--- src/rtl/traffic_light_monitor.sv ---
// Traffic light monitor: watches four intersection lamps (M1, M2, MT, S) and
// raises sticky error flags for bad encodings, illegal colour sequences,
// conflicting movements, bad green/yellow durations and a stalled controller.
// The class and lamp of the first error seen are latched for diagnosis.

package traffic_light_monitor_pkg;
   localparam logic [2:0] C_RED    = 3'b100;
   localparam logic [2:0] C_YELLOW = 3'b010;
   localparam logic [2:0] C_GREEN  = 3'b001;

   localparam logic [2:0] CODE_NONE     = 3'd0;
   localparam logic [2:0] CODE_ENCODE   = 3'd1;
   localparam logic [2:0] CODE_SEQ      = 3'd2;
   localparam logic [2:0] CODE_CONFLICT = 3'd3;
   localparam logic [2:0] CODE_TIMING   = 3'd4;
   localparam logic [2:0] CODE_STUCK    = 3'd5;

   // Per-lamp observations for the current sample
   typedef struct packed {
      logic fresh;    // first sample since rst/clr
      logic changed;  // value differs from the previous sample
      logic non_red;  // lamp permits movement (anything but solid red)
      logic enc_err;  // value is not one of R/Y/G
      logic seq_err;  // illegal colour transition
      logic tim_err;  // green too short or yellow wrong length
   } lamp_stat_t;
endpackage

// Per-lamp checker: keeps previous value, valid bit and a saturating dwell
// counter, and reports this sample's errors combinationally.
module traffic_light_lamp_chk
   import traffic_light_monitor_pkg::*;
#(
   parameter int MIN_GREEN  = 3,
   parameter int YELLOW_LEN = 2
) (
   input  logic       clk,
   input  logic       rst,
   input  logic       clr,
   input  logic [2:0] light,
   output lamp_stat_t stat
);
   localparam logic [7:0] MIN_G8 = 8'(MIN_GREEN);
   localparam logic [7:0] YEL_8  = 8'(YELLOW_LEN);

   logic [2:0] prev;
   logic       valid;
   logic [7:0] dwell;
   logic       legal;
   logic       prev_legal;
   logic       diff;
   logic       legal_step;

   // Classify the current sample against the stored history
   always_comb begin
      legal      = (light == C_RED) || (light == C_YELLOW) || (light == C_GREEN);
      prev_legal = (prev == C_RED) || (prev == C_YELLOW) || (prev == C_GREEN);
      diff       = (light != prev);
      legal_step = ((prev == C_RED)    && (light == C_GREEN))  ||
                   ((prev == C_GREEN)  && (light == C_YELLOW)) ||
                   ((prev == C_YELLOW) && (light == C_RED));
      stat         = '0;
      stat.fresh   = !valid;
      stat.changed = valid && diff;
      stat.non_red = (light != C_RED);
      stat.enc_err = !legal;
      // Sequence and timing are judged only between two well-formed values
      // with history available.
      if (valid && legal && prev_legal && diff) begin
         stat.seq_err = !legal_step;
         if ((prev == C_GREEN) && (dwell < MIN_G8))
            stat.tim_err = 1'b1;
         if ((prev == C_YELLOW) && (dwell != YEL_8))
            stat.tim_err = 1'b1;
      end
   end

   // History update: prev always follows the lamp, dwell restarts on change
   always_ff @(posedge clk) begin
      if (rst || clr) begin
         valid <= 1'b0;
         prev  <= 3'b000;
         dwell <= 8'd0;
      end else begin
         valid <= 1'b1;
         prev  <= light;
         if (!valid || diff)
            dwell <= 8'd1;
         else if (dwell != 8'hFF)
            dwell <= dwell + 8'd1;
      end
   end
endmodule

module traffic_light_monitor
   import traffic_light_monitor_pkg::*;
#(
   parameter int MIN_GREEN  = 3,
   parameter int YELLOW_LEN = 2,
   parameter int WDOG       = 64
) (
   input  logic       clk,
   input  logic       rst,
   input  logic [2:0] light_M1,
   input  logic [2:0] light_M2,
   input  logic [2:0] light_MT,
   input  logic [2:0] light_S,
   input  logic       clr,
   output logic       err_encode,
   output logic       err_seq,
   output logic       err_conflict,
   output logic       err_timing,
   output logic       err_stuck,
   output logic       err_any,
   output logic [2:0] first_code,
   output logic [1:0] first_light
);
   localparam int          NUM_LANES = 4;
   localparam logic [15:0] WDOG_LIM  = 16'(WDOG);

   // Lane order fixes lamp priority: 0=M1, 1=M2, 2=MT, 3=S
   logic [NUM_LANES-1:0][2:0] lights;
   lamp_stat_t                stat [NUM_LANES];
   logic [NUM_LANES-1:0]      fresh_v, chg_v, nonred_v, enc_v, seq_v, tim_v;

   logic        any_fresh;
   logic        any_chg;
   logic        conflict_det;
   logic        stuck_det;
   logic [15:0] quiet_cnt;
   logic [2:0]  code_det;
   logic [1:0]  lamp_det;

   assign lights = {light_S, light_MT, light_M2, light_M1};

   for (genvar g = 0; g < NUM_LANES; g++) begin : g_lamp
      traffic_light_lamp_chk #(
         .MIN_GREEN  (MIN_GREEN),
         .YELLOW_LEN (YELLOW_LEN)
      ) u_chk (
         .clk   (clk),
         .rst   (rst),
         .clr   (clr),
         .light (lights[g]),
         .stat  (stat[g])
      );
      assign fresh_v[g]  = stat[g].fresh;
      assign chg_v[g]    = stat[g].changed;
      assign nonred_v[g] = stat[g].non_red;
      assign enc_v[g]    = stat[g].enc_err;
      assign seq_v[g]    = stat[g].seq_err;
      assign tim_v[g]    = stat[g].tim_err;
   end

   function automatic logic [1:0] lowest_lamp(input logic [NUM_LANES-1:0] v);
      lowest_lamp = 2'd0;
      for (int i = NUM_LANES - 1; i >= 0; i--)
         if (v[i]) lowest_lamp = 2'(i);
   endfunction

   // Global detectors: conflicting movements and stalled controller
   always_comb begin
      any_fresh    = |fresh_v;
      any_chg      = |chg_v;
      // Side road against any main movement; turn lane against main road 2
      conflict_det = (nonred_v[3] && (|nonred_v[2:0])) ||
                     (nonred_v[2] && nonred_v[1]);
      // Fires once, on the sample that brings the quiet count up to WDOG
      stuck_det    = !any_fresh && !any_chg && (quiet_cnt == WDOG_LIM - 16'd1);
   end

   // Priority-encode this sample's errors into a class and lamp
   always_comb begin
      code_det = CODE_NONE;
      lamp_det = 2'd0;
      if (|enc_v) begin
         code_det = CODE_ENCODE;
         lamp_det = lowest_lamp(enc_v);
      end else if (|seq_v) begin
         code_det = CODE_SEQ;
         lamp_det = lowest_lamp(seq_v);
      end else if (conflict_det) begin
         code_det = CODE_CONFLICT;
      end else if (|tim_v) begin
         code_det = CODE_TIMING;
         lamp_det = lowest_lamp(tim_v);
      end else if (stuck_det) begin
         code_det = CODE_STUCK;
      end
   end

   // Quiet counter: cycles since any lamp last changed, holds at WDOG
   always_ff @(posedge clk) begin
      if (rst || clr)
         quiet_cnt <= 16'd0;
      else if (any_fresh || any_chg)
         quiet_cnt <= 16'd0;
      else if (quiet_cnt != WDOG_LIM)
         quiet_cnt <= quiet_cnt + 16'd1;
   end

   // Sticky flags and first-error capture
   always_ff @(posedge clk) begin
      if (rst || clr) begin
         err_encode   <= 1'b0;
         err_seq      <= 1'b0;
         err_conflict <= 1'b0;
         err_timing   <= 1'b0;
         err_stuck    <= 1'b0;
         first_code   <= CODE_NONE;
         first_light  <= 2'd0;
      end else begin
         err_encode   <= err_encode   | (|enc_v);
         err_seq      <= err_seq      | (|seq_v);
         err_conflict <= err_conflict | conflict_det;
         err_timing   <= err_timing   | (|tim_v);
         err_stuck    <= err_stuck    | stuck_det;
         if ((first_code == CODE_NONE) && (code_det != CODE_NONE)) begin
            first_code  <= code_det;
            first_light <= lamp_det;
         end
      end
   end

   assign err_any = err_encode | err_seq | err_conflict | err_timing | err_stuck;
endmodule

--- config.mk ---
export PLATFORM = asap7
export DESIGN_NAME = traffic_light_monitor
export DESIGN_NICKNAME = d
export VERILOG_FILES = /design/src/rtl/traffic_light_monitor.sv
export SDC_FILE = /design/constraint.sdc
export NUM_CORES = 1
export LEC_CHECK = 0
export ABC_AREA = 1
export BUFFER_PORTS_ARGS = -buffer_cell BUFx2_ASAP7_75t_R
export CORE_ASPECT_RATIO = 2
export CORE_MARGIN = 1.5
export CORE_UTILIZATION = 47
export CORNER = BC
export DETAILED_ROUTE_END_ITERATION = 12
export PLACE_DENSITY = 0.63
export SYNTH_ARGS = -nofsm -noshare
export SYNTH_HDL_FRONTEND = slang
export SYNTH_SLANG_ARGS = --single-unit
--- constraint.sdc ---
# times in ps, capacitances in fF
create_clock -name clk -period 670 [get_ports clk]
set_clock_uncertainty 15 [all_clocks]
set_input_delay 0 -clock clk [delete_from_list [all_inputs] [get_ports clk]]
set_output_delay 0 -clock clk [all_outputs]
set_load 0.5 [all_outputs]
--- asap7_excerpts/config.mk ---
# From asap7/config.mk (excerpt)
# A value set with ?= is a default, which the design's own settings replace.
export DONT_USE_CELLS          = *x1p*_ASAP7* *xp*_ASAP7*
export DONT_USE_CELLS          += SDF* ICG*
export IO_PLACER_H             ?= M4
export IO_PLACER_V             ?= M5
export MIN_ROUTING_LAYER       ?= M2
export MIN_CLK_ROUTING_LAYER   ?= M4
export MAX_ROUTING_LAYER       ?= M7
--- asap7_excerpts/tech.lef ---
# From asap7/lef/asap7_tech_1x_201209.lef (excerpt)
LAYER M2
  TYPE ROUTING ;
  DIRECTION HORIZONTAL ;
  WIDTH 0.018 ;
  PITCH 0.045 0.036 ;
END M2
LAYER M3
  TYPE ROUTING ;
  DIRECTION VERTICAL ;
  PITCH 0.036 ;
  WIDTH 0.018 ;
END M3
LAYER M4
  TYPE ROUTING ;
  DIRECTION HORIZONTAL ;
  PITCH 0.048 ;
  WIDTH 0.024 ;
END M4
LAYER M5
  TYPE ROUTING ;
  DIRECTION VERTICAL ;
  PITCH 0.048 ;
  WIDTH 0.024 ;
END M5
LAYER M6
  TYPE ROUTING ;
  DIRECTION HORIZONTAL ;
  PITCH 0.064 ;
  WIDTH 0.032 ;
END M6
LAYER M7
  TYPE ROUTING ;
  DIRECTION VERTICAL ;
  PITCH 0.064 ;
  WIDTH 0.032 ;
  TYPE ROUTING ;
  DIRECTION VERTICAL ;
END M7
# From asap7/lef/asap7sc7p5t_28_R_1x_220121a.lef (excerpt)
SITE asap7sc7p5t
  CLASS CORE ;
  SIZE 0.054 BY 0.270 ;
END asap7sc7p5t
--- asap7_excerpts/setRC.tcl ---
# From asap7/setRC.tcl (excerpt)
# kohm/um and fF/um, for estimates until the routed wires are extracted.
set_layer_rc -layer M2 -resistance 4.62311E-02 -capacitance 1.84542E-01
set_layer_rc -layer M3 -resistance 3.63251E-02 -capacitance 1.53955E-01
set_layer_rc -layer M4 -resistance 2.03083E-02 -capacitance 1.89434E-01
set_layer_rc -layer M5 -resistance 1.93005E-02 -capacitance 1.71593E-01
set_layer_rc -layer M6 -resistance 1.18619E-02 -capacitance 1.76146E-01
set_layer_rc -layer M7 -resistance 1.25311E-02 -capacitance 1.47030E-01
set_wire_rc -signal -resistance 3.23151E-02 -capacitance 1.73323E-01
set_wire_rc -clock -resistance 5.13971E-02 -capacitance 1.44549E-01
--- asap7_excerpts/cells.lib ---
/* Parts of the Liberty data used for synthesis and timing (excerpt, values as in the source). It
   holds, for a selection of cell families, the type with the most total area after synthesis (run
   1). Some cells of the worst setup path after synthesis (run 1) are included. Some of that path's
   arcs have their delay table, with only the index points near the path's slews and loads. Further
   tables are examples, with their first few index points only. Units and nominal conditions, the
   same in each file, are given once. Other cells, attributes and tables are omitted. */
/* asap7/lib/NLDM/asap7sc7p5t_OA_RVT_FF_nldm_211120.lib.gz */
library (asap7sc7p5t_OA_RVT_FF_nldm_211120) {
  delay_model : table_lookup;
  capacitive_load_unit (1,ff);
  leakage_power_unit : "1pW";
  time_unit : "1ps";
  voltage_unit : "1V";
  input_threshold_pct_fall : 50;
  input_threshold_pct_rise : 50;
  nom_temperature : 0;
  nom_voltage : 0.77;
  output_threshold_pct_fall : 50;
  output_threshold_pct_rise : 50;
  slew_lower_threshold_pct_fall : 10;
  slew_lower_threshold_pct_rise : 10;
  slew_upper_threshold_pct_fall : 90;
  slew_upper_threshold_pct_rise : 90;
  operating_conditions (PVT_0P77V_0C) {
    process : 1;
    temperature : 0;
    voltage : 0.77;
  }
  cell (OA21x2_ASAP7_75t_R) {
    area : 0.10206;
    leakage_power () {
      value : 118.393;
    }
    pin (Y) {
      direction : output;
      function : "(A1 * B) + (A2 * B)";
      max_capacitance : 92.16;
    }
    pin (A1) {
      direction : input;
      capacitance : 0.618357;
    }
    pin (A2) {
      direction : input;
      capacitance : 0.64849;
    }
    pin (B) {
      direction : input;
      capacitance : 0.636321;
    }
  }
}
/* asap7/lib/NLDM/asap7sc7p5t_SIMPLE_RVT_FF_nldm_211120.lib.gz */
library (asap7sc7p5t_SIMPLE_RVT_FF_nldm_250407) {
  lu_table_template (delay_template_7x7) {
    variable_1 : input_net_transition;
    variable_2 : total_output_net_capacitance;
  }
  power_lut_template (power_template_7x7) {
    variable_1 : input_transition_time;
    variable_2 : total_output_net_capacitance;
  }
  cell (AND3x1_ASAP7_75t_R) {
    area : 0.08748;
    pin (Y) {
      direction : output;
      function : "(A * B * C)";
      max_capacitance : 46.08;
      timing () {
        related_pin : "A";
        timing_sense : positive_unate;
        timing_type : combinational;
        cell_rise (delay_template_7x7) {
          index_1 ("10, 20, 40");
          index_2 ("0.72, 1.44, 2.88");
          values ( \
            "17.3127, 19.9042, 24.3472", \
            "19.8466, 22.4517, 26.9087", \
            "23.2598, 25.891, 30.4629" \
          );
        }
      }
    }
    pin (A) {
      direction : input;
      capacitance : 0.653322;
    }
    pin (B) {
      direction : input;
      capacitance : 0.612447;
    }
    pin (C) {
      direction : input;
      capacitance : 0.645417;
    }
  }
  cell (NAND2x1_ASAP7_75t_R) {
    area : 0.08748;
    cell_leakage_power : 73.0228;
    leakage_power () {
      value : 73.0228;
    }
    pin (Y) {
      direction : output;
      function : "(!A) + (!B)";
      max_capacitance : 46.08;
      internal_power () {
        related_pin : "B";
        rise_power (power_template_7x7) {
          index_1 ("5, 10");
          index_2 ("0.72, 1.44");
          values ( \
            "0.258992, 0.283162", \
            "0.236216, 0.257186" \
          );
        }
      }
    }
    pin (A) {
      direction : input;
      capacitance : 1.07898;
    }
    pin (B) {
      direction : input;
      capacitance : 1.08055;
    }
  }
  cell (NAND2x2_ASAP7_75t_R) {
    area : 0.1458;
    pin (Y) {
      direction : output;
      function : "(!A) + (!B)";
      max_capacitance : 92.16;
      timing () {
        related_pin : "B";
        timing_sense : negative_unate;
        timing_type : combinational;
        cell_rise (delay_template_7x7) {
          index_1 ("5, 10, 20");
          index_2 ("1.44, 2.88, 5.76");
          values ( \
            "6.34255, 8.44249, 12.4331", \
            "7.92297, 10.0419, 14.0515", \
            "10.1703, 12.9648, 17.418" \
          );
        }
      }
    }
    pin (A) {
      direction : input;
      capacitance : 2.09909;
    }
    pin (B) {
      direction : input;
      capacitance : 2.22176;
    }
  }
  cell (NOR2x1_ASAP7_75t_R) {
    area : 0.08748;
    cell_leakage_power : 45.8729;
    leakage_power () {
      value : 45.8729;
    }
    pin (Y) {
      direction : output;
      function : "(!A * !B)";
      max_capacitance : 46.08;
    }
    pin (A) {
      direction : input;
      capacitance : 1.08944;
    }
    pin (B) {
      direction : input;
      capacitance : 1.10419;
    }
  }
  cell (NOR2x2_ASAP7_75t_R) {
    area : 0.1458;
    pin (Y) {
      direction : output;
      function : "(!A * !B)";
      max_capacitance : 92.16;
      timing () {
        related_pin : "B";
        timing_sense : negative_unate;
        timing_type : combinational;
        cell_fall (delay_template_7x7) {
          index_1 ("10, 20, 40");
          index_2 ("2.88, 5.76");
          values ( \
            "9.18673, 12.7118", \
            "11.553, 15.7468", \
            "14.6501, 20.1329" \
          );
        }
      }
    }
    pin (A) {
      direction : input;
      capacitance : 2.10831;
    }
    pin (B) {
      direction : input;
      capacitance : 2.22658;
    }
  }
}
/* asap7/lib/NLDM/asap7sc7p5t_SEQ_RVT_FF_nldm_220123.lib */
library (asap7sc7p5t_SEQ_RVT_FF_nldm_220123) {
  lu_table_template (delay_template_7x7) {
    variable_1 : input_net_transition;
    variable_2 : total_output_net_capacitance;
  }
  power_lut_template (passive_power_template_7x1) {
    variable_1 : input_transition_time;
  }
  cell (DFFHQNx1_ASAP7_75t_R) {
    area : 0.2916;
    leakage_power () {
      value : 150.698;
    }
    pin (QN) {
      direction : output;
      function : "IQN";
      max_capacitance : 46.08;
      timing () {
        related_pin : "CLK";
        timing_sense : non_unate;
        timing_type : rising_edge;
        cell_rise (delay_template_7x7) {
          index_1 ("5, 10");
          index_2 ("2.88, 5.76, 11.52");
          values ( \
            "42.5329, 51.6495, 67.6078", \
            "44.0722, 53.2093, 69.1807" \
          );
        }
      }
    }
    pin (CLK) {
      direction : input;
      capacitance : 0.52201;
      internal_power () {
        when : "(!D * !QN)";
        fall_power (passive_power_template_7x1) {
          index_1 ("5, 10, 20");
          values ( \
            "0.729938, 0.724046, 0.718802" \
          );
        }
      }
    }
    pin (D) {
      direction : input;
      capacitance : 0.62135;
    }
    ff (IQN,IQNN) {
      clocked_on : "CLK";
      next_state : "!D";
    }
  }
}
* The excerpt's cells in the synthesized netlist (run 1)
** Instances and area
- DFFHQNx1 :: count 71, total area 20.704 um^2
- NAND2x1 :: count 78, total area 6.823 um^2
- NOR2x1 :: count 50, total area 4.374 um^2
- NAND2x2 :: count 21, total area 3.062 um^2
- OA21x2 :: count 30, total area 3.062 um^2
- NOR2x2 :: count 13, total area 1.895 um^2
- AND3x1 :: count 20, total area 1.750 um^2
- other types (28) :: count 265, total area 26.492 um^2
- all cells :: count 548, total area 68.162 um^2

* Worst setup path after synthesis (run 1), arc by arc
OpenSTA, ideal clock, no wires.
** Launch
- Kind :: register to register
- Launch clock arrival :: 0.0 ps
** Arc by arc
- DFFHQNx1 :: pins CLK -> QN, edges rise -> rise, input slew 0.0 ps, load capacitance 3.57 fF, cell delay 43.2 ps, output arrival 43.2 ps
- NOR2x2 :: pins A -> Y, edges rise -> fall, input slew 29.7 ps, load capacitance 2.91 fF, cell delay 14.9 ps, output arrival 58.1 ps
- NAND2x2 :: pins B -> Y, edges fall -> rise, input slew 16.5 ps, load capacitance 3.92 fF, cell delay 13.5 ps, output arrival 71.5 ps
- NOR2x2 :: pins B -> Y, edges rise -> fall, input slew 18.6 ps, load capacitance 2.91 fF, cell delay 11.3 ps, output arrival 82.8 ps
- NAND2x2 :: pins B -> Y, edges fall -> rise, input slew 18.0 ps, load capacitance 3.24 fF, cell delay 12.9 ps, output arrival 95.7 ps
- NOR2x1 :: pins B -> Y, edges rise -> fall, input slew 17.3 ps, load capacitance 1.81 fF, cell delay 11.8 ps, output arrival 107.5 ps
- AND2x2 :: pins A -> Y, edges fall -> fall, input slew 17.9 ps, load capacitance 2.91 fF, cell delay 21.4 ps, output arrival 129.0 ps
- NAND2x2 :: pins B -> Y, edges fall -> rise, input slew 10.9 ps, load capacitance 3.92 fF, cell delay 11.8 ps, output arrival 140.7 ps
- NOR2x2 :: pins B -> Y, edges rise -> fall, input slew 18.7 ps, load capacitance 3.60 fF, cell delay 12.3 ps, output arrival 153.0 ps
- AND2x4 :: pins A -> Y, edges fall -> fall, input slew 19.1 ps, load capacitance 3.31 fF, cell delay 19.3 ps, output arrival 172.3 ps
- NAND2x2 :: pins B -> Y, edges fall -> rise, input slew 7.8 ps, load capacitance 3.90 fF, cell delay 10.8 ps, output arrival 183.1 ps
- AND3x1 :: pins A -> Y, edges rise -> rise, input slew 18.6 ps, load capacitance 0.62 fF, cell delay 19.1 ps, output arrival 202.2 ps
** At the end point
- Arrival :: 202.2 ps
- Data required time :: 639.7 ps
- Setup slack :: 437.5 ps

==> metrics, run 1 <==
GR Layer Usage M2=0.1025; R2R setup slack=421 ps; Power Dens Cells=4449 nW/um2; number of nets in the layout=632; CP Class=reg -> reg; Final HPWL DP=931.6 um; Rows=62; final period utilization=0.3715; Finished Layout Cells=746; HP Start=rst; first-pass GRT wire length=1931 um; post-cts repair resize count=0; CTS Sinks=71; busiest layer in global routing=M3; slowest stage delay, CP=58 ps; Max-Cap Viols=0; Max transition margin=0.6292; placed cell area=71.33 um2; Antenna diodes=0; CP Cell Sequence=XOR2x2 > NAND3x2 > INVx2 > NAND2x2 > NOR2x2 > NAND2x2 > NOR2x2 > INVx2 > NAND2x1 > OAI21x1 > NAND2x1 > AOI21x1; startpoint types=register; most frequent cells after synthesis=78 x NAND2x1, 71 x DFFHQNx1, 68 x INVx1; Placer Congestion=0.5338; Synth Area per Inst=0.1244 um2; RSZ-0062 raised after global routing=false; Post-CTS Setup Bufs=0; DRT Wirelength=1135 um; gr ovfl total=0; H-Tree Depth=3; placed cell count=679; Crit path arrival time=268 ps; slew of the pin with the lowest slew margin=118.7 ps; Clock transition at path regs=17 ps; WHS Path Cells=3; WL M3=716 um; WP buf/inv=2; Endpoint, Worst Hold=g_lamp[2].u_chk.dwell[0]; Die Area=230.6 um2; Die X=11.52 um; worst-case reg-to-reg path depth=12; FF+latch count, synth=71; drt first pass iters=4; Finished Cell Area=77.04 um2; share of layout cells above drive strength 1=0.3746; top-count cell post-synth=NAND2x1; min Tclk post-route=248.9 ps; Synth Flop Type=DFFHQNx1; Total Neg Setup Slack=0 ps; Initial DRC Count=38; Worst-Skew Late Latency=47 ps; fmax=4018 MHz; status=complete, no violations; Post-route DRC=0; Yosys top cell area share=0.3037; largest net degree at the start of global routing=25; Num CTS Buffers=9; CP max-delay cell=DFFHQNx1; routed wire length per instance=1.521 um; ranking of synthesized cells by area=DFFHQNx1 30%, NAND2x1 10%, NOR2x1 6.4%; Levels on crit path=12; Synth cell types=35; vias per inst=5.712; cell family with most CP delay=simple AND/OR/NAND/NOR gates; worst flop-to-flop path startpoint=g_lamp[2].u_chk.prev[2]; top-level port count=26; M3 GRT Util=0.1640; Max Transition Viols Final=0; PortBufs=25; die height=20.03 um; WL M2=360 um; Yosys top cell by area=DFFHQNx1; Cell Area, Synth=68.16 um2; DRT antenna net count=0; Synthesis Warnings=1; core box area=141.9 um2; Final Hold Fails=0; Peak VDD IR=1.259 mV; M4 GRT Util=0.01491; hold_buf cts=51; Critical Path Sink Type=register; ys async rst share=0; Syn-to-layout area delta=13.03%; Total Routing Usage GR=0.06342; Initial Util=0.4803; Mapped Nets=563; Seq/Total Area, Yosys=0.3037; final total power=0.0003427 W; Post-Synthesis Cells=548; via count=4261; clock root buffer=BUFx4; crit-path max FO=5; setup violators final=0; CTS max path bufs=2; WP data required=690 ps; worst hold path type=in -> reg; vias in the first global route=4471; Critical R2R Capture=first_light[0]; WL M4=31 um; Leak=47.15 nW; CTS tree=done
-- worst max-delay path by stage --
stage	from	to	slack, ps
floorplan	quiet_cnt[0]	quiet_cnt[12]	437
global placement	g_lamp[2].u_chk.prev[2]	quiet_cnt[11]	420
detailed placement	g_lamp[1].u_chk.prev[1]	quiet_cnt[11]	418
CTS	g_lamp[1].u_chk.prev[1]	quiet_cnt[10]	420
global route	g_lamp[2].u_chk.prev[2]	first_light[1]	411
finish	g_lamp[2].u_chk.prev[2]	first_light[0]	421
-- flip-flops by register name (all words and copies together), names as in the netlist, 2 cells and up --
name / cells
g_lamp.u_chk.prev: 12
quiet_cnt: 16
g_lamp.u_chk.dwell: 32
first_code: 3
first_light: 2
-- where the power goes --
part           internal [W]  total [W]  leakage (nW)  switching (W)
Sequential         0.000161   0.000165          11.6     0.00000350
Clock             0.0000718   0.000129          1.64      0.0000570
Combinational     0.0000209  0.0000492          33.9      0.0000283
Total              0.000254   0.000343          47.1      0.0000889
-- per-layer routing --
metal / up-vias / share of wire
M7: - / 0
M6: 0 / 0
M5: 0 / 0.023
M4: 24 / 0.027
M3: 82 / 0.63
M2: 2298 / 0.32
M1: 1857 / -
-- cell type report --
| cell class | instances | area [um2] |
|---|---|---|
| Clock buffer | 15 | 1.925 |
| Tap cell | 124 | 3.616 |
| Timing Repair Buffer | 76 | 5.540 |
| Fill cell | 773 | 64.88 |
| Multi-Input combinational cell | 369 | 40.91 |
| Clock inverter | 1 | 0.07290 |
| Inverter | 90 | 4.272 |
| Sequential cell | 71 | 20.70 |
-- per-stage QoR --
stage	hold slack, ps	worst slack (ps)	util
after floorplan	-12.85	437.5	-
after global placement	6.526	420.1	0.5026
after detailed placement	6.706	418.1	0.5026
after CTS	2.101	420.2	0.5428
after global routing	2.700	411.1	0.5428
final	2.726	421.1	0.5428
-- placed cells by master, fill, tap and decap left out, types with 21 or more instances in the layout --
master	count
BUFx2	79
NOR2x1	50
OA21x2	30
DFFHQNx1	71
AND2x2	27
NAND2x2	21
NAND2x1	78
INVx1	68
INVx2	21
OAI21x1	21
-- tightest hold or removal path, stage by stage --
cell,delay [ps]
BUFx2,10
NOR2x1,39
OA21x2,26
-- cell families (layout without fill, tap and decap cells) --
family / count (synthesis) / after routing / synth area share
AND/OR/NAND/NOR: 255 / 255 / 0.3996
buffers and inverters: 108 / 182 / 0.09604
AO/OA/AOI/OAI: 94 / 94 / 0.1532
flip-flops: 71 / 71 / 0.3037
XOR/XNOR: 20 / 20 / 0.04749
(Power assumes the default switching activity.)
==> run 2, diff against run 1 <==
clock period = 245 ps   (was 670 ps; I/O delays follow)
==> metrics, run 2 (synthesis results as in run 1) <==
Biggest register=g_lamp.u_chk.dwell; status=complete, no violations; drt first pass iters=4 (unchanged); vias per inst=5.665 (-0.83%); CTS max path bufs=2 (unchanged); vias in the first global route=4555 (+1.9%); Final Hold Fails=0 (unchanged); via count=4390 (+3.0%); CP Class=reg -> reg; worst slack, placed=3.959 ps (-414.2 ps); CTS tree=done; fmax=4186 MHz (+4.2%); Initial DRC Count=65 (+71%); worst hold slack=2.465 ps (-0.2612 ps); DRT Wirelength=1171 um (+3.2%); routed wire length per instance=1.511 um (-0.69%); share of layout cells above drive strength 1=0.4117 (+0.03708); Finished Cell Area=80.55 um2 (+4.6%); slew of the pin with the lowest slew margin=60.78 ps (-57.87 ps); setup violators final=0 (unchanged); Top Registers=g_lamp.u_chk.dwell: 32 flops, quiet_cnt: 16 flops, g_lamp.u_chk.prev: 12 flops; RSZ-0062 raised after global routing=true; Peak VDD IR=4.839 mV (+280%); H-Tree Depth=3 (unchanged); cell family with most CP delay=simple AND/OR/NAND/NOR gates; Power Dens Cells=13420 nW/um2 (+200%); Initial Util=0.4803 (unchanged); die height=20.03 um (unchanged); Final HPWL DP=959 um (+2.9%); Max transition margin=0.8100 (+0.1808); commonest non-fill, non-tap cell in the layout=BUFx2; Die X=11.52 um (unchanged); Leak=51.75 nW (+9.7%); slowest stage delay, CP=50 ps (-8 ps); WP buf/inv=0 (-2); DRT antenna net count=0 (unchanged); gr ovfl total=0 (unchanged); first-pass GRT wire length=1987 um (+2.9%); top-level port count=26 (unchanged); final setup margin=6.128 ps (-415.0 ps); placed cell area=73.34 um2 (+2.8%); crit-path max FO=4 (-1); startpoint types=register; Num CTS Buffers=9 (unchanged); min Tclk post-route=238.9 ps (-10.03 ps); CP Cell Sequence=XOR2x2 > NAND3x2 > NAND2x2 > NOR2x2 > OAI21x1 > NAND2x2 > NOR3x1 > AOI21x1 > NAND2x1 > AOI21x1; Max Transition Viols Final=0 (unchanged); Clock transition at path regs=19 ps (about the same); clock root buffer=BUFx4; Placer Congestion=0.5325 (-0.24%); Rows=62 (unchanged); PortBufs=25 (unchanged); CTS Sinks=71 (unchanged); Syn-to-layout area delta=18.18%; Max-Cap Viols=0 (unchanged); Post-route DRC=0 (unchanged); Worst-Skew Late Latency=48 ps (about the same); Total Routing Usage GR=0.06498 (+0.001552); Critical Path Sink Type=register; largest net degree at the start of global routing=13 (-48%); post-layout util=0.5676 (+0.02476); final period utilization=0.9750 (+0.6035); number of nets in the layout=661 (+4.6%); CP max-delay cell=DFFHQNx1; Crit path arrival time=260 ps (-8 ps); Antenna diodes=0 (unchanged); max reg flops=32 (unchanged); worst hold path type=in -> reg; Die Area=230.6 um2 (unchanged); core box area=141.9 um2 (unchanged); most frequent cells in the layout=79 x BUFx2, 78 x NAND2x1, 68 x INVx1; WP data required=266 ps (-423 ps)
-- run 2: final cells by class --
type	instances	area (um2)
fillers	786	61.37
multi-input cells	369	40.91
flip-flops and latches	71	20.79
repair buffers	105	8.034
inverters	90	4.272
well taps	124	3.616
clock buffers	16	2.931
-- run 2: metal layers --
metal / wire length, um / track usage / part of all wire / vias to the layer above
M3: 737 / 0.1681 / 0.63 / 91
M4: 40 / 0.01388 / 0.034 / 22
M6: 0 / 0 / 0 / 0
M2: 364 / 0.1061 / 0.31 / 2363
M1: - / - / - / 1914
M5: 29 / 0.01892 / 0.025 / 0
M7: 0 / 0 / 0 / -
-- run 2: worst paths after layout --
kind	cells past startpoint	slack, ps	to	from
hold / removal	6	2	err_conflict	clr
setup reg to reg	10	6	first_code[0]	g_lamp[2].u_chk.prev[0]
setup / recovery	10	6	first_code[0]	g_lamp[2].u_chk.prev[0]
hold reg to reg	1	21	first_code[2]	first_code[2]
-- run 2: worst reg2reg max path: stages, from the launching register on --
cell	delay (ps)
DFFHQNx1	50
XOR2x2	30
NAND3x2	18
NAND2x2	11
NOR2x2	12
OAI21x1	16
NAND2x2	19
NOR3x1	17
AOI21x1	19
NAND2x1	10
AOI21x1	9
-- run 2: repair_timing --
item	in CTS	in global routing
hold endpoints to repair	25	0
hold buffers	54	0
setup buffers	0	3
gates resized for setup	0	6
setup endpoints to repair	0	5
-- run 2: metrics by stage --
stage               instances  setup TNS [ps]  power [W]
CTS                       772               0   0.001084
global route              775          -1.651   0.001103
global placement          702               0  0.0005886
detailed placement        702               0  0.0005901
finish                    775               0   0.001081
floorplan                 548               0  0.0005753
-- run 2: power breakdown --
group | total [W] | internal, W | switching, W | leakage (nW)
Clock | 0.000490 | 0.000324 | 0.000166 | 2.69
Combinational | 0.000143 | 0.0000621 | 0.0000812 | 37.2
Sequential | 0.000448 | 0.000441 | 0.00000748 | 11.9
==> run 3, diff against run 2 <==
ABC_AREA = not set   (was 1)
==> metrics, run 3 <==
Seq/Total Area, Yosys=0.3327 (+0.02897); R2R setup slack=-17 ps (-23 ps); start point of the critical path=quiet_cnt[1]; WP data required=269 ps (+3 ps); PortBufs=25 (unchanged); CTS Sinks=71 (unchanged); share of layout cells above drive strength 1=0.4846 (+0.07295); Synth Area per Inst=0.1220 um2 (-1.9%); Endpoint, Worst Hold=g_lamp[1].u_chk.prev[0]; Power Dens Cells=11630 nW/um2 (-13%); HP Start=light_M2[0]; max reg flops=32 (unchanged); Antenna diodes=0 (unchanged); Yosys top cell area share=0.3327 (+0.02897); WP buf/inv=0 (unchanged); setup violators final=6 (+6); fmax=3822 MHz (-8.7%); Rows=59 (-4.8%); Critical R2R Capture=quiet_cnt[15]; Total Routing Usage GR=0.07830 (+0.01333); M4 GRT Util=0.01501 (+0.001128); largest net degree at the start of global routing=17 (+4); routed wire length per instance=1.662 um (+10%); status=finished with violations; placed cell area=74.71 um2 (+1.9%); Final Hold Fails=0 (unchanged); GR Layer Usage M2=0.1249 (+0.01878); slowest stage delay, CP=40 ps (-11 ps); Peak VDD IR=4.950 mV (+2.3%); Final HPWL DP=1035 um (+8.0%); via count=5009 (+14%); Synth cell types=35 (unchanged); clock root buffer=BUFx4; gr ovfl total=0 (unchanged); Critical Path Sink Type=register; CP Class=reg -> reg; top-level port count=26 (unchanged); CP Cell Sequence=OR5x1 > OR3x2 > OR3x2 > OR3x2 > OR3x2 > OR3x1 > XOR2x2 > AND2x4; final period utilization=1.068 (+0.09281); Max transition margin=0.7336 (-0.07646); failing checks=negative setup slack; worst flop-to-flop path startpoint=quiet_cnt[1]; H-Tree Depth=3 (unchanged); Syn-to-layout area delta=30.95%; min Tclk post-route=261.6 ps (+22.74 ps); Leak=59.88 nW (+16%); ranking of synthesized cells by area=DFFHQNx1 33%, AND3x1 6.3%, NAND2x1 6.0%; cell family with most CP delay=simple AND/OR/NAND/NOR gates; Max Transition Viols Final=0 (unchanged); WHS Path Cells=5 (-1); Die X=11.14 um (-3.3%); Yosys top cell by area=DFFHQNx1; most frequent cells in the layout=96 x BUFx3, 77 x BUFx2, 65 x DFFHQNx1; number of nets in the layout=693 (+4.8%); filler cell count in the final layout=753 (-4.2%); DRT Wirelength=1331 um (+14%); worst-case reg-to-reg path depth=8 (-2); Synth Flop Type=DFFHQNx1; Post-Synthesis Cells=510 (-6.9%); die height=19.27 um (-3.8%); CTS max path bufs=2 (unchanged); top-count cell post-synth=DFFHQNx1; Worst-Skew Late Latency=47 ps (about the same); FF+latch count, synth=71 (unchanged); Top Registers=g_lamp.u_chk.dwell: 32 flops, quiet_cnt: 16 flops, g_lamp.u_chk.prev: 12 flops; DRT antenna net count=0 (unchanged); Clock transition at path regs=19 ps (about the same); vias in the first global route=5249 (+15%); first-pass GRT wire length=2197 um (+11%); Crit path arrival time=286 ps (+26 ps); Initial Util=0.4823 (+0.001979); worst hold path type=in -> reg; RSZ-0062 raised after global routing=true; Mapped Nets=525 (-6.7%); post-layout util=0.6315 (+0.06393); commonest non-fill, non-tap cell in the layout=BUFx3; drt first pass iters=5 (+1); Cell Area, Synth=62.23 um2 (-8.7%); Max-Cap Viols=0 (unchanged); most frequent CP cell=OR3x2; Num CTS Buffers=9 (unchanged); startpoint types=register; Synthesis Warnings=1 (unchanged); Placer Congestion=0.5922 (+11%); Die Area=214.6 um2 (-7.0%); Initial DRC Count=77 (+18%); slew of the pin with the lowest slew margin=85.25 ps (+24.47 ps); CTS tree=done; Finished Cell Area=81.49 um2 (+1.2%); crit-path max FO=2 (-2); Post-route DRC=0 (unchanged); ys async rst share=0 (unchanged); busiest layer in global routing=M3; vias per inst=6.253 (+10%); core box area=129.0 um2 (-9.1%); Biggest register=g_lamp.u_chk.dwell; M3 GRT Util=0.1975 (+0.02942); final setup margin=-16.61 ps (-22.74 ps); CP max-delay cell=DFFHQNx1; most frequent cells after synthesis=71 x DFFHQNx1, 57 x INVx1, 45 x AND3x1
==> run 3: report_power, final <==
part	switching, W	leakage [nW]	internal (W)
Sequential	0.00000741	11.9	0.000441
Combinational	0.0000739	46.4	0.0000846
Clock	0.000179	1.54	0.000162
Total	0.000260	59.9	0.000687
==> run 3: how the worst max path moves through the flow <==
stage                    end  cells after the start
2_1_floorplan  quiet_cnt[15]                      8
3_3_place_gp   quiet_cnt[15]                      8
3_5_place_dp   quiet_cnt[15]                      8
4_1_cts        quiet_cnt[15]                      8
5_1_grt        quiet_cnt[15]                      8
6_report       quiet_cnt[15]                      8
==> run 3: worst register-to-register path: stages, from the launching register on <==
cell and delay [ps]:
DFFHQNx1 40, OR5x1 37, OR3x2 27, OR3x2 25
OR3x2 25, OR3x2 24, OR3x1 23, XOR2x2 26
AND2x4 13
==> run 3: logic make-up after synthesis <==
group | after synthesis | synth area share
AO/OA/AOI/OAI | 88 | 0.1586
XOR/XNOR | 24 | 0.06186
buffers and inverters | 77 | 0.06373
flip-flops | 71 | 0.3327
AND/OR/NAND/NOR | 250 | 0.3831
==> run 3: routing by layer <==
| metal | wire [um] | up-vias |
|---|---|---|
| M1 | - | 2116 |
| M2 | 395 | 2646 |
| M3 | 794 | 197 |
| M4 | 69 | 46 |
| M5 | 64 | 2 |
| M6 | 0 | 2 |
| M7 | 7 | - |
==> run 3: what timing repair did <==
item                                    CTS  global route
pin swaps                                 5             6
gates resized for setup                   9             2
gates cloned                              0             0
endpoints found under the setup margin    6             9
hold buffers                             51             0
setup buffers                             3             3
endpoints found under the hold margin    38             0
==> run 3: metrics by stage <==
step                      hold slack (ps)  power [W]  setup WS, ps  setup TNS (ps)  std cells
after CTS                          0.2978  0.0009513        -17.00          -42.86        798
after global placement              7.534  0.0006006        -17.70          -59.42        728
after detailed placement            7.755  0.0006018        -18.74          -70.07        728
after global routing               0.8901  0.0009705        -21.19          -82.49        801
final                               1.282  0.0009475        -16.61          -45.96        801
after floorplan                    -12.05  0.0005688        -51.48          -128.5        510
==> run 3: layout make-up <==
type                       count  area [um2]  share of cell area
clock buffer                  11       1.429             0.01753
timing repair buffer         177       14.67              0.1800
multi-input combinational    362       38.13              0.4679
inverter                      57       2.566             0.03149
clock inverter                 5      0.4666            0.005726
tap                          118       3.441             0.04223
sequential                    71       20.79              0.2551
